===== src/rtl/dpram_fifo_pkg.sv =====
// Shared constants and helpers for the dpram-backed FIFO controller.
package dpram_fifo_pkg;

    localparam int ADDR_W_DEF = 10;
    localparam int DATA_W_DEF = 8;
    localparam int DEPTH      = 2 ** ADDR_W_DEF;
    localparam int OBUF_DEPTH = 2;
    localparam int LEVEL_W    = ADDR_W_DEF + 2;

    // True while the memory still has room for one more word.
    function automatic logic mem_has_space(input int cnt, input int depth);
        return cnt < depth;
    endfunction

endpackage


===== src/rtl/dpram_fifo_obuf.sv =====
// Two-entry first-word-fall-through output buffer. entry0 is always the head.
// A push and a pop in the same cycle are both honoured.
module dpram_fifo_obuf
    import dpram_fifo_pkg::*;
#(
    parameter int DATA_W = DATA_W_DEF
) (
    input  logic              clk,
    input  logic              rst_n,
    input  logic              flush,
    input  logic              push,
    input  logic [DATA_W-1:0] push_data,
    input  logic              pop,
    output logic [1:0]        cnt,
    output logic [DATA_W-1:0] head_data,
    output logic              valid
);

    logic [DATA_W-1:0] entry0;
    logic [DATA_W-1:0] entry1;

    assign head_data = entry0;
    assign valid     = (cnt != 2'd0);

    // Entry storage and occupancy; flush drops everything including a same-cycle push.
    always_ff @(posedge clk or negedge rst_n) begin
        if (!rst_n) begin
            cnt    <= 2'd0;
            entry0 <= '0;
            entry1 <= '0;
        end else if (flush) begin
            cnt    <= 2'd0;
            entry0 <= '0;
            entry1 <= '0;
        end else begin
            case ({push, pop})
                2'b10: begin
                    if (cnt == 2'd0) entry0 <= push_data;
                    else             entry1 <= push_data;
                    cnt <= cnt + 2'd1;
                end
                2'b01: begin
                    entry0 <= entry1;
                    cnt    <= cnt - 2'd1;
                end
                2'b11: begin
                    // Pop is only legal with cnt >= 1, so cnt stays the same.
                    if (cnt == 2'd1) begin
                        entry0 <= push_data;
                    end else begin
                        entry0 <= entry1;
                        entry1 <= push_data;
                    end
                end
                default: ;
            endcase
        end
    end

endmodule


===== src/rtl/dpram_fifo_ctrl.sv =====
// FIFO controller driving an external 1024x8 dual-port RAM. Keeps write/read
// pointers and the memory word count, issues one-cycle-latency reads into a
// two-entry output buffer, and reports total occupancy.
//
// Handshake: a word moves on a side in any cycle where valid and ready are
// both high at the rising edge; valid must not depend on ready, and in_ready
// depends only on registered state and flush.
module dpram_fifo_ctrl
    import dpram_fifo_pkg::*;
#(
    parameter int ADDR_W = ADDR_W_DEF,
    parameter int DATA_W = DATA_W_DEF
) (
    input  logic              clk,
    input  logic              rst_n,
    input  logic              flush,
    input  logic              in_valid,
    output logic              in_ready,
    input  logic [DATA_W-1:0] in_data,
    output logic              out_valid,
    input  logic              out_ready,
    output logic [DATA_W-1:0] out_data,
    output logic [ADDR_W+1:0] level,
    output logic [0:ADDR_W-1] mem_waddr,
    output logic              mem_wen,
    output logic [DATA_W-1:0] mem_data_in,
    output logic [0:ADDR_W-1] mem_raddr,
    output logic              mem_ren,
    input  logic [DATA_W-1:0] mem_data_out
);

    localparam int MEM_DEPTH = 2 ** ADDR_W;
    localparam int CNT_W     = ADDR_W + 1;
    localparam int LVL_W     = ADDR_W + 2;

    logic [ADDR_W-1:0] wptr;
    logic [ADDR_W-1:0] rptr;
    logic [CNT_W-1:0]  mem_cnt;
    logic [CNT_W-1:0]  mem_cnt_next;
    logic              inflight;
    logic              running;
    logic [1:0]        ob_cnt;
    logic [1:0]        ob_cnt_next;
    logic [2:0]        ob_demand;
    logic [LVL_W-1:0]  level_next;
    logic              accept;
    logic              issue;
    logic              pop;
    logic              push;

    // Accept side: full comes from mem_cnt alone, never from pointer compare.
    assign in_ready = running & ~flush & mem_has_space(int'(mem_cnt), MEM_DEPTH);
    assign accept   = in_valid & in_ready;

    // Read side: a read is only issued when its returning word is sure to fit.
    assign pop       = out_valid & out_ready;
    assign push      = inflight;
    assign ob_demand = {1'b0, ob_cnt} + {2'b00, inflight} - {2'b00, pop};
    assign issue     = running & ~flush & (mem_cnt != '0) & (ob_demand < 3'(OBUF_DEPTH));

    assign mem_wen     = accept;
    assign mem_waddr   = wptr;
    assign mem_data_in = in_data;
    assign mem_ren     = issue;
    assign mem_raddr   = rptr;

    // Next-state counts used for both the count registers and the level output.
    always_comb begin
        mem_cnt_next = mem_cnt;
        ob_cnt_next  = ob_cnt;
        if (flush) begin
            mem_cnt_next = '0;
            ob_cnt_next  = 2'd0;
        end else begin
            case ({accept, issue})
                2'b10:   mem_cnt_next = mem_cnt + CNT_W'(1);
                2'b01:   mem_cnt_next = mem_cnt - CNT_W'(1);
                default: mem_cnt_next = mem_cnt;
            endcase
            ob_cnt_next = ob_cnt + 2'(push) - 2'(pop);
        end
        level_next = LVL_W'(mem_cnt_next) + LVL_W'(issue) + LVL_W'(ob_cnt_next);
    end

    // Pointers, memory count, in-flight flag and registered level.
    always_ff @(posedge clk or negedge rst_n) begin
        if (!rst_n) begin
            wptr     <= '0;
            rptr     <= '0;
            mem_cnt  <= '0;
            inflight <= 1'b0;
            running  <= 1'b0;
            level    <= '0;
        end else begin
            running <= 1'b1;
            level   <= level_next;
            mem_cnt <= mem_cnt_next;
            if (flush) begin
                wptr     <= '0;
                rptr     <= '0;
                inflight <= 1'b0;
            end else begin
                if (accept) wptr <= wptr + ADDR_W'(1);
                if (issue)  rptr <= rptr + ADDR_W'(1);
                inflight <= issue;
            end
        end
    end

    dpram_fifo_obuf #(
        .DATA_W(DATA_W)
    ) u_obuf (
        .clk      (clk),
        .rst_n    (rst_n),
        .flush    (flush),
        .push     (push),
        .push_data(mem_data_out),
        .pop      (pop),
        .cnt      (ob_cnt),
        .head_data(out_data),
        .valid    (out_valid)
    );

endmodule


===== config.mk =====
export PLATFORM = ihp-sg13g2
export DESIGN_NAME = dpram_fifo_ctrl
export DESIGN_NICKNAME = d
export VERILOG_FILES = /design/src/rtl/dpram_fifo_pkg.sv /design/src/rtl/dpram_fifo_obuf.sv /design/src/rtl/dpram_fifo_ctrl.sv
export SDC_FILE = /design/constraint.sdc
export NUM_CORES = 1
export LEC_CHECK = 0
export ABC_AREA = 1
export BUFFER_PORTS_ARGS = -buffer_cell sg13g2_buf_2
export CELL_PAD_IN_SITES_DETAIL_PLACEMENT = 0
export CELL_PAD_IN_SITES_GLOBAL_PLACEMENT = 1
export CORE_UTILIZATION = 44
export CTS_BUF_LIST = sg13g2_buf_4 sg13g2_buf_8
export DETAILED_ROUTE_END_ITERATION = 6
export GPL_TIMING_DRIVEN = 0
export PLACE_DENSITY = 0.88
export SYNTH_ARGS = -nofsm -noshare
export SYNTH_HDL_FRONTEND = slang
export SYNTH_SLANG_ARGS = --single-unit

===== constraint.sdc =====
create_clock -name clk -period 2.85 [get_ports clk]
set_input_delay 0.4275 -clock clk [delete_from_list [all_inputs] [get_ports clk]]
set_output_delay 0.4275 -clock clk [all_outputs]
set_load 0.01 [all_outputs]

---- Word level (Yosys, flattened, before mapping) ----
Cells that the tools add are included.
storage, ports and cells
  bits in registers ....................... 63
  bits of input ports ..................... 21
  output and inout port bits .............. 52
  logic and storage cells ................. 67
cells by class
  $add $sub $neg .......................... 12
  order comparisons ....................... 2
  equality and inequality tests ........... 9
  multiplexer cells ....................... 18
  bitwise operators ....................... 7
  reduce and logical (&&, ||, !) cells .... 10
operators by type and width
  operator               count
  $mux 8                 6
  $mux 10                4
  $pmux 8 s3             1
  $pmux 11 s2            1
  $add 10x1->10 const B  2
  $pmux 8 s2             1
  $add 11x1->12          1
  $add 12x2->12          1
  $add 11x1->11 const B  1
  $lt 11x11->1 const B   1
  $mux 11                1
  $reduce_bool 11->1     1
  $sub 11x1->11 const B  1
  $and 1x1->1            6
  $eq 2x1->1 const B     3
  $eq 2x2->1 const B     3
  $ne 3x3->1 const B     2
  $reduce_bool 2->1      3
  $reduce_bool 3->1      2
  $mux 2                 2
  $pmux 2 s2             1
  $reduce_bool 4->1      1
  $add 2x1->3            1
  $lt 3x2->1 const B     1
  other kinds (11)       11

---- Depth between registers and ports, before layout ----
Gate-level depths: netlist (run 1).
  word-level depth ........................ 10
  gate-level depth with buffers ........... 24
  mapped depth without buffers ............ 24

---- Hierarchy ----
Synthesis (run 1) repeated with hierarchy kept, for this count alone.
second synthesis, totals
  cell total of the unflattened synthesis .. 475
  area total of the unflattened synthesis .. 6,546.3 um2
modules (own cells, without submodules)
  module           times used  cells each  area an instance (um2)
  dpram_fifo_ctrl  1           346         4,741.0
  dpram_fifo_obuf  1           129         1,805.3

---- Worst setup path after synthesis (run 1) ----
No wires, ideal clock.
  kind .................................... input to register
  from .................................... input port flush
  to ...................................... register level[10]
  setup time .............................. 119 ps
  data arrival time ....................... 2,142 ps
  required time ........................... 2,731 ps
  setup slack ............................. 588 ps
  cell stages on the path ................. 22
  path buffers ............................ 1
  cell sequence ........................... buf_8 > nor2_2 > inv_1 > nor2_1 > nand2_1 > inv_2 > nand2_1 > nor2b_2 > nand2_1 > nand2_1 > nor2_2 > nor2_1 > o21ai_1 > a21oi_1 > nor2b_2 > nand2_2 > nor2b_2 > nand3_1 > nor2_2 > nand2_2 > nand2_1 > nand2_1
between the ends
  cells in the longest elaborated chain, start to end .. 9
ends and longest elaborated chain
  element                                          RTL line               source
  start, declared                                  dpram_fifo_ctrl.sv:16  input logic flush,
  $not 1->1 (*)                                    dpram_fifo_ctrl.sv:52  assign in_ready = running & ~flush & mem_has_space(int'(mem_cnt), MEM_DEPTH);
  $and 1x1->1 (*) (2 in a row)                     dpram_fifo_ctrl.sv:52
  via in_ready                                     dpram_fifo_ctrl.sv:18  output logic in_ready,
  $and 1x1->1 (*)                                  dpram_fifo_ctrl.sv:53  assign accept = in_valid & in_ready;
  via mem_wen                                      dpram_fifo_ctrl.sv:25  output logic mem_wen,
  $eq 2x1->1 / $eq 2x2->1 (equally long branches)  dpram_fifo_ctrl.sv:75  case ({accept, issue})
  $pmux 11 s2 (*)                                  dpram_fifo_ctrl.sv:75
  $mux 11 (*)                                      dpram_fifo_ctrl.sv:71  if (flush) begin
  via mem_cnt_next[0]                              dpram_fifo_ctrl.sv:39  logic [CNT_W-1:0] mem_cnt_next;
  $add 11x1->12 (*)                                dpram_fifo_ctrl.sv:82  level_next = LVL_W'(mem_cnt_next) + LVL_W'(issue) + LVL_W'(ob_cnt_next);
  $add 12x2->12 (*)                                dpram_fifo_ctrl.sv:82
  via level_next[10]                               dpram_fifo_ctrl.sv:45  logic [LVL_W-1:0] level_next;
  end signal, assigned                             dpram_fifo_ctrl.sv:96  level <= level_next;
  end, declared                                    dpram_fifo_ctrl.sv:23  output logic [ADDR_W+1:0] level,
Mark *: on every way through the listed nets, which the timed path passes. The rest lies on a longest branch.
A chain may end at the register's enable or synchronous reset.

---- Worst setup path after layout (run 1) ----
  from .................................... input port flush
  to ...................................... register level[10]
between the ends
  cells in the longest elaborated chain, start to end .. 9
ends and longest elaborated chain
  element                                          RTL line
  $not 1->1                                        dpram_fifo_ctrl.sv:52, dpram_fifo_ctrl.sv:59
  $and 1x1->1                                      dpram_fifo_ctrl.sv:52, dpram_fifo_ctrl.sv:59
  $and 1x1->1 (on tied branches)                   dpram_fifo_ctrl.sv:59, dpram_fifo_ctrl.sv:52
  $and 1x1->1 (on tied branches)                   dpram_fifo_ctrl.sv:59, dpram_fifo_ctrl.sv:53
  $eq 2x1->1 / $eq 2x2->1 (equally long branches)  dpram_fifo_ctrl.sv:75
  $pmux 11 s2                                      dpram_fifo_ctrl.sv:75
  $mux 11 (*)                                      dpram_fifo_ctrl.sv:71
  via mem_cnt_next[6]                              dpram_fifo_ctrl.sv:39
  $add 11x1->12 (*)                                dpram_fifo_ctrl.sv:82
  $add 12x2->12 (*)                                dpram_fifo_ctrl.sv:82
  via level_next[10]                               dpram_fifo_ctrl.sv:45
Marks and branches as above.

==> metrics, run 1 <==
Max Clock Skew 0.00223 ns; violated checks fanout limit; clk root buf buf_4; sequential fraction of the synthesis area 52.1%; switching share of power 24.0%; Num CTS Buffers 17; Hold EP u_obuf.entry1[5]; dominant cell type by area after synthesis dfrbpq_1; WHS 0.282 ns; HP Start mem_data_out[5]; Tmin final 2.53 ns; diode count 0; Area growth syn-to-layout 19.3%; Setup WS post-layout 0.319 ns; clock network latency to the later pin of the worst-skew pair 0.32 ns; antenna violations before repair 0; Hold WC Path Type in2reg; maxcap violations 0; wire length on Metal2 6160 µm; WL Metal4 173 µm; Pre-antenna DRT Iters 4; Critical Path Most Common Cell nand2_1; post-synthesis cell area 5930 µm²; wire length on Metal3 4570 µm; crit path capture type flip-flop; Slew Viols, Final 0; All-Layer GR Usage 6.68%; residual DRC count 0; DR vias/cell 5.40; die footprint 22800 µm²; NetSw 663 µW; Flop pwr share 53.1%; Total Power 2.76 mW; Yosys Warn Count 1; register-to-register setup slack 0.36 ns; most common cell after layout, fill and taps aside nand2_1; Worst Path Max Fanout 8; GPL Wtd Cong 0.495; Final Hold Viols 0; average size of a mapped cell 14.8 µm²; clk slew on worst S/H paths 0.03 ns; Setup Viol. Count Final 0; TAP cells 0; worst setup path start flush; largest net degree at the start of global routing 17; critical setup path kind in2reg; Initial Utilization 45.2%; Peak VDD IR 5180 µV; Leak Pwr 416 nW; routed length per instance 21.6 µm; vias in the first global route 2770; Logic pwr share 23.0%; CP max stage cell buf_1; Fin Setup TNS 0 ns; Synth area leaders dfrbpq_1 52%, nand2_1 9.6%, nand3_1 4.9%; R2R cell count 21; Worst Max-Slew Pin Slew 0.431 ns; Slew headroom 82.8%; Antenna Nets Post-Route 0; CTS Sinks 63; Post-Place Cells 485; Startpoint Class input pin; CTS tree built; max incr delay on CP 0.20 ns; share of cells above drive strength 1 19.8%; Core Footprint 13100 µm²; Fmax achieved 395 MHz; Synth Instances 400; max-fanout violation count 1; Ports 73; Final nets 526; RSZ-0062 raised after global routing false; clock group share of total power 23.9%; power density over cell area 391 nW/µm²; worst reg2reg path startpoint u_obuf.cnt[0]; status finished with violations; H-tree depth 4; Place WS -0.0621 ns; Internal 2.10 mW; register bit total from synthesis 63; first-pass GRT wire length 17100 µm; hpwl dp 8620 µm; commonest cells after routing, fill and taps aside 78 x nand2_1, 65 x buf_2, 63 x dfrbpq_1; Syn Nets 421; share of the synthesized area in the top cell type 52.1%; CP arrival 2.74 ns; Congestion Overflow GR 0; width of the die 151 µm; Rows 30; DIE HEIGHT 151 µm; total wire length 10900 µm; fin cells 504; number of port buffers 63; worst flop-to-flop path endpoint level[10]; cts hold-fix bufs 0; Required @ worst endpoint 3.06 ns; Max Buffers Root-to-Sink 2; 1st-iter DRT viols 134; Final Cycle Share 88.8%; crit-path cells buf_8 -> buf_1 -> nor2_2 -> inv_1 -> nor2_1 -> nand2_1 -> nand4_1 -> buf_2 -> buf_1 -> nor2_1 -> a21oi_1 -> nand2_1 -> nand3_1 -> nand2_1 -> nand2_1 -> nand2_1 -> nand2_1 -> nand2_1 -> a21oi_1 -> nand3_1 -> buf_4 -> nor2_2 -> nand3_1 -> nand2_1; vias post-DR 2721; synth unique cells 27; hold path depth 3; CTS resizes 0
-- layout make-up --
type                       count  area [µm²]
fill                         749        6050
sequential                    63        3090
multi-input combinational    268        2410
timing repair buffer          86         746
clock buffer                  17         392
inverter                      50         274
buffer                        18         151
tie                            1        7.26
clock inverter                 1        5.44
-- logic make-up after synthesis --
group | share of synthesized area [%]
simple gates | 27.8
xor+xnor | 4.41
flops | 52.1
compound gates | 8.45
other cells | 0.122
buf+inv | 7.16
-- registers in the layout, summed over array words and instances (netlist names) --
name,cells
level,12
inflight,1
u_obuf.head_data,8
running,1
mem_cnt,11
u_obuf.entry1,8
mem_waddr,10
u_obuf.cnt,2
mem_raddr,10
-- power by group through the flow --
stage	Sequential [mW]	Combinational (mW)	Clock (mW)
after floorplan	1.49	0.425	0
after global routing	1.48	0.718	0.715
after global placement	1.48	0.614	0
final	1.47	0.635	0.660
after CTS	1.47	0.643	0.674
after detailed placement	1.48	0.640	0
-- synth_stat cells --
master / number
a21o_1: 8
a21oi_1: 19
a21oi_2: 3
a22oi_1: 1
and2_1: 2
and3_1: 1
buf_1: 15
buf_2: 2
buf_8: 1
dfrbpq_1: 63
inv_1: 49
inv_2: 1
nand2_1: 78
nand2_2: 4
nand2b_1: 7
nand3_1: 32
nand3b_1: 1
nand4_1: 1
nor2_1: 36
nor2_2: 4
nor2b_1: 8
nor2b_2: 4
nor3_1: 22
o21ai_1: 19
tiehi: 1
xnor2_1: 14
xor2_1: 4
-- worst max-delay path: cells and delay by family --
family                 cells  cell delay (ns)
AND/OR/NAND/NOR           16             1.41
buffers and inverters      6             0.66
AO/OA/AOI/OAI              2             0.24
-- timing repair --
action / 4_1_cts / 5_1_grt
setup buffers: 0 / 1
hold endpoints to repair: 0 / 0
setup endpoints to repair: 0 / 3
-- per-stage QoR --
stage	cell area (µm²)	utilization, %
2_1_floorplan	5930	-
3_3_place_gp	6500	49.5
3_5_place_dp	6660	50.7
4_1_cts	7050	53.8
5_1_grt	7070	53.9
6_report	7070	53.9
-- metal layers --
metal / part of all wire [%] / vias to the layer above / global-route usage [%]
Metal1: - / 1521 / -
Metal3: 42 / 40 / 10.5
Metal4: 1.6 / 0 / 0
Metal2: 56 / 1160 / 17.0
Metal5: 0 / - / 0
-- worst max-delay path by stage --
stage	endpoint	slack [ns]
after floorplan	level[10]	0.59
after global placement	level[10]	0.18
after detailed placement	level[10]	-0.06
after CTS	level[10]	0.28
after global routing	level[10]	0.03
final	level[10]	0.32
No activity file was read; power rests on OpenSTA's default activity.
==> run 2: changes to the inputs <==
--- a/config.mk
+++ b/config.mk
@@ -9,11 +9,11 @@
 export BUFFER_PORTS_ARGS = -buffer_cell sg13g2_buf_2
 export CELL_PAD_IN_SITES_DETAIL_PLACEMENT = 0
 export CELL_PAD_IN_SITES_GLOBAL_PLACEMENT = 1
-export CORE_UTILIZATION = 44
+export CORE_UTILIZATION = 40
 export CTS_BUF_LIST = sg13g2_buf_4 sg13g2_buf_8
 export DETAILED_ROUTE_END_ITERATION = 6
 export GPL_TIMING_DRIVEN = 0
-export PLACE_DENSITY = 0.88
+export PLACE_DENSITY = 0.81
 export SYNTH_ARGS = -nofsm -noshare
 export SYNTH_HDL_FRONTEND = slang
 export SYNTH_SLANG_ARGS = --single-unit
==> metrics, run 2 (synthesis results as in run 1) <==
violated checks fanout limit; Pre-antenna DRT Iters 4; Highest Signal Layer Metal4; routed length per instance 22.2 µm; largest net degree at the start of global routing 17; antenna violations before repair 0; diode count 0; R2R cell count 21; max-fanout violation count 1; Congestion Overflow GR 0; hold path depth 3; hpwl dp 8700 µm; power density over cell area 393 nW/µm²; CP top delay family simple AND/OR/NAND/NOR gates; Buf+Inv Stages, Crit Path 5; critical setup path kind in2reg; vias post-DR 2760; CP max stage cell buf_1; fillcell total 865; switching share of power 24.4%; 1st-iter DRT viols 120; placed inst area 6660 µm²; Tmin final 2.51 ns; Required @ worst endpoint 3.06 ns; fin cells 503; Area growth syn-to-layout 19.1%; Num CTS Buffers 17; Setup Viol. Count Final 0; Leak Pwr 479 nW; Worst Max-Slew Pin Slew 0.441 ns; Util after Layout 49.6%; total wire length 11200 µm; H-tree depth 4; Peak VDD IR 7410 µV; DIE HEIGHT 157 µm; most common cell after layout, fill and taps aside nand2_1; WL Metal4 145 µm; Slew Viols, Final 0; GPL Wtd Cong 0.502; Setup WS post-layout 0.343 ns; top flop regs level: 12 flops, mem_cnt: 11 flops; CP arrival 2.72 ns; post-route cell area 7060 µm²; Fmax achieved 399 MHz; Logic pwr share 22.9%; max FFs per register 12; Rows 31; Initial Utilization 41.6%; clock group share of total power 24.2%; RSZ-0062 raised after global routing false; die footprint 24600 µm²; status finished with violations; Startpoint Class input pin; Ports 73; All-Layer GR Usage 6.55%; share of cells above drive strength 1 19.9%; number of port buffers 63; Place WS -0.0610 ns; first-pass GRT wire length 18000 µm; Final nets 525; NetSw 676 µW; crit path capture type flip-flop; maxcap violations 0; DR vias/cell 5.49; Post-Place Cells 485; clock network latency to the later pin of the worst-skew pair 0.33 ns; Core Footprint 14200 µm²; Critical Path Most Common Cell nand2_1; Internal 2.10 mW; clk slew on worst S/H paths 0.03 ns; wire length on Metal2 6110 µm; Slew headroom 82.4%; max incr delay on CP 0.19 ns; WHS 0.285 ns; Reg with most FFs level; residual DRC count 0; Max Clock Skew 0.00686 ns; Flop pwr share 52.9%; commonest cells after routing, fill and taps aside 77 x nand2_1, 65 x buf_2, 63 x dfrbpq_1; Stages on worst setup path 24; CTS Sinks 63; Final Hold Viols 0; clk root buf buf_4; Final Cycle Share 88.0%; crit-path cells buf_8 -> buf_1 -> nor2_2 -> inv_1 -> nor2_1 -> nand2_2 -> nand4_1 -> buf_2 -> buf_1 -> nor2_1 -> a21oi_1 -> nand2_1 -> nand3_1 -> nand2_1 -> nand2_1 -> nand2_1 -> nand2_1 -> nand2_1 -> a21oi_1 -> nand3_1 -> nor2_2 -> nand2_2 -> nand2_1 -> nand2_1; CTS tree built; vias in the first global route 2939; TAP cells 0; width of the die 157 µm; Hold WC Path Type in2reg; Worst Path Max Fanout 8; Max Buffers Root-to-Sink 2; Antenna Nets Post-Route 0; wire length on Metal3 4900 µm
-- run 2: cell types whose count changed in the layout (fill, tap and decap cells not counted), sizes merged --
cell | before | now
buf | 121 | 120
-- run 2: layer usage --
layer / vias to the layer above / global-route usage (%)
Metal1: 1523 / -
Metal2: 1209 / 16.6
Metal3: 28 / 10.3
Metal4: 0 / 0
Metal5: - / 0
-- run 2: worst reg2reg max path: cells and delay by family, from the launching register on --
family / cells / stage delay [ns]
simple gates: 15 / 1.55
buf+inv: 3 / 0.35
compound gates: 2 / 0.21
flops: 1 / 0.18
xor+xnor: 1 / 0.11
-- run 2: per-stage QoR --
| stage | TNS, ns | power (mW) |
|---|---|---|
| 6_report | 0 | 2.78 |
| 5_1_grt | 0 | 2.93 |
| 4_1_cts | 0 | 2.80 |
| 3_5_place_dp | -0.148 | 2.12 |
| 3_3_place_gp | 0 | 2.10 |
| 2_1_floorplan | 0 | 1.91 |
-- run 2: power by group through the flow --
stage                     Combinational, mW  Clock [mW]  Sequential [mW]
final                                 0.634       0.672             1.47
after global routing                  0.722       0.725             1.48
after CTS                             0.642       0.689             1.47
after detailed placement              0.639           0             1.48
after global placement                0.618           0             1.48
after floorplan                       0.425           0             1.49
-- run 2: final cells by class --
class	instances	area (µm²)	area share, %
timing repair buffer	85	731	10.4
multi-input combinational	268	2410	34.2
buffer	18	151	2.13
tie	1	7.26	0.103
inverter	50	274	3.88
clock inverter	1	5.44	0.0771
clock buffer	17	392	5.55
sequential	63	3090	43.7
-- run 2: final timing paths --
path                                     to             start  slack (ns)
max                               level[10]             flush        0.34
min                        u_obuf.entry1[7]   mem_data_out[7]        0.29
max reg2reg                       level[10]     u_obuf.cnt[0]        0.35
min reg2reg                u_obuf.entry1[2]  u_obuf.entry1[2]        0.30
max in group asynchronous  u_obuf.entry1[4]             rst_n        1.99
min in group asynchronous        mem_cnt[2]             rst_n        0.52
-- run 2: what timing repair did --
action | 4_1_cts | 5_1_grt
endpoints found under the setup margin | 0 | 4
gates resized for setup | 0 | 1
hold buffers | 0 | 0
setup buffers | 0 | 0
==> run 3: changes to the inputs <==
--- a/config.mk
+++ b/config.mk
@@ -9,11 +9,13 @@
 export BUFFER_PORTS_ARGS = -buffer_cell sg13g2_buf_2
 export CELL_PAD_IN_SITES_DETAIL_PLACEMENT = 0
 export CELL_PAD_IN_SITES_GLOBAL_PLACEMENT = 1
+export CORE_ASPECT_RATIO = 0.6
 export CORE_UTILIZATION = 40
 export CTS_BUF_LIST = sg13g2_buf_4 sg13g2_buf_8
 export DETAILED_ROUTE_END_ITERATION = 6
 export GPL_TIMING_DRIVEN = 0
 export PLACE_DENSITY = 0.81
+export SLEW_MARGIN = 20
 export SYNTH_ARGS = -nofsm -noshare
 export SYNTH_HDL_FRONTEND = slang
 export SYNTH_SLANG_ARGS = --single-unit
==> metrics, run 3 (synthesis results as in run 1) <==
max FFs per register 12; clk slew on worst S/H paths 0.03 ns; Pre-antenna DRT Iters 4; Core Footprint 14200 µm²; WHS 0.299 ns; WL Metal4 147 µm; hpwl dp 9360 µm; number of port buffers 63; Ports 73; fillcell total 841; 1st-iter DRT viols 110; Reg with most FFs level; Hold WC Path Type reg2reg; Flop pwr share 52.4%; Final nets 528; status finished with violations; worst setup path start flush; Internal 2.11 mW; Num CTS Buffers 17; Startpoint Class input pin; clock group share of total power 24.3%; max-fanout violation count 1; Logic pwr share 23.3%; Final Cycle Share 87.2%; RSZ-0062 raised after global routing false; Congestion Overflow GR 0; top flop regs level: 12 flops, mem_cnt: 11 flops; Setup Viol. Count Final 0; Reg area 3090 µm²; residual DRC count 0; DIE HEIGHT 129 µm; Antenna Nets Post-Route 0; CTS tree built; Max Buffers Root-to-Sink 2; commonest cells after routing, fill and taps aside 78 x nand2_1, 66 x buf_2, 63 x dfrbpq_1; TAP cells 0; vias in the first global route 3044; R2R cell count 21; H-tree depth 4; cts hold-fix bufs 0; first-pass GRT wire length 18800 µm; Worst Max-Slew Pin Slew 0.446 ns; most common cell after layout, fill and taps aside nand2_1; Post-Place Cells 486; NetSw 691 µW; Slew Viols, Final 0; Area growth syn-to-layout 19.7%; clock network latency to the later pin of the worst-skew pair 0.23 ns; diode count 0; fin cells 506; CP arrival 2.58 ns; wire length on Metal3 6060 µm; Total Power 2.80 mW; Setup crit end level[11]; Required @ worst endpoint 2.95 ns; Final Hold Viols 0; routed length per instance 23.3 µm; Leak Pwr 479 nW; antenna violations before repair 0; register-to-register setup slack 0.54 ns; clk root buf buf_8; worst flop-to-flop path endpoint level[11]; GPL Wtd Cong 0.492; width of the die 192 µm; Max Clock Skew 0.00615 ns; placed inst area 6660 µm²; Fmax achieved 402 MHz; power density over cell area 395 nW/µm²; Slew headroom 82.2%; All-Layer GR Usage 6.84%; Worst Path Max Fanout 8; vias post-DR 2855; Initial Utilization 41.7%; switching share of power 24.6%; post-route cell area 7090 µm²; Peak VDD IR 6130 µV; area used by multi-input combinational logic 2410 µm²; largest net degree at the start of global routing 17; crit path capture type flip-flop; DR vias/cell 5.64; CTS Sinks 63; Tmin final 2.49 ns; Util after Layout 50.0%; wire length on Metal2 5600 µm; die footprint 24800 µm²; maxcap violations 0; Rows 24; total wire length 11800 µm; critical setup path kind in2reg; share of cells above drive strength 1 20.0%; worst reg2reg path startpoint u_obuf.cnt[0]; violated checks fanout limit
[run 3: changes by cell type in the layout (fill, tap and decap cells not counted)]
cell / before / now
buf_1: 37 / 38
buf_2: 65 / 66
buf_8: 17 / 18
nand2_1: 77 / 78
nand2_2: 5 / 4
[run 3: how the worst min path moves through the flow]
stage | start | to | slack [ns] | cells after the start
global route | u_obuf.entry1[5] | u_obuf.entry1[5] | 0.31 | 2
floorplan | u_obuf.entry1[0] | u_obuf.entry1[0] | 0.28 | 2
detailed placement | u_obuf.entry1[2] | u_obuf.entry1[2] | 0.29 | 2
CTS | u_obuf.entry1[2] | u_obuf.entry1[2] | 0.30 | 2
finish | u_obuf.entry1[5] | u_obuf.entry1[5] | 0.30 | 2
global placement | u_obuf.entry1[4] | u_obuf.entry1[4] | 0.29 | 2
[run 3: power by group through the flow]
stage	Sequential, mW	Combinational [mW]	Clock [mW]
floorplan	1.49	0.425	0
global placement	1.48	0.625	0
detailed placement	1.48	0.651	0
CTS	1.47	0.653	0.696
global route	1.48	0.738	0.735
finish	1.47	0.653	0.681
[run 3: area by class of cell]
class / instances / area share [%]
Buffer: 18 / 2.12
Clock buffer: 17 / 5.65
Clock inverter: 1 / 0.0767
Inverter: 50 / 3.86
Multi-Input combinational cell: 268 / 33.9
Sequential cell: 63 / 43.5
Tie cell: 1 / 0.102
Timing Repair Buffer: 88 / 10.7
[run 3: metrics by stage]
step | TNS [ns] | worst slack [ns]
4_1_cts | 0 | 0.102
2_1_floorplan | 0 | 0.588
5_1_grt | 0 | 0.0336
3_5_place_dp | -0.420 | -0.142
6_report | 0 | 0.364
3_3_place_gp | 0 | 0.0707
[run 3: worst max-delay path, stage by stage]
cell	delay, ns
buf_8	0.06
buf_1	0.15
nor2_2	0.11
inv_1	0.04
nor2_1	0.09
nand2_1	0.13
nand4_1	0.10
buf_2	0.10
buf_2	0.13
nor2_1	0.06
a21oi_1	0.10
nand2_1	0.09
nand3_1	0.05
nand2_1	0.10
nand2_1	0.07
nand2_1	0.05
nand2_1	0.05
nand2_1	0.05
a21oi_1	0.15
nand3_1	0.11
buf_4	0.11
nor2_2	0.10
nand2_2	0.07
nor2_1	0.06
[run 3: what timing repair did]
action	4_1_cts	5_1_grt
setup buffers	0	2
gates resized for setup	0	1
setup endpoints to repair	0	4
[run 3: routing by layer]
layer	GRT usage (%)	part of all wire, %
Metal5	0	0.042
Metal2	14.9	47
Metal3	12.7	51
Metal4	0	1.2
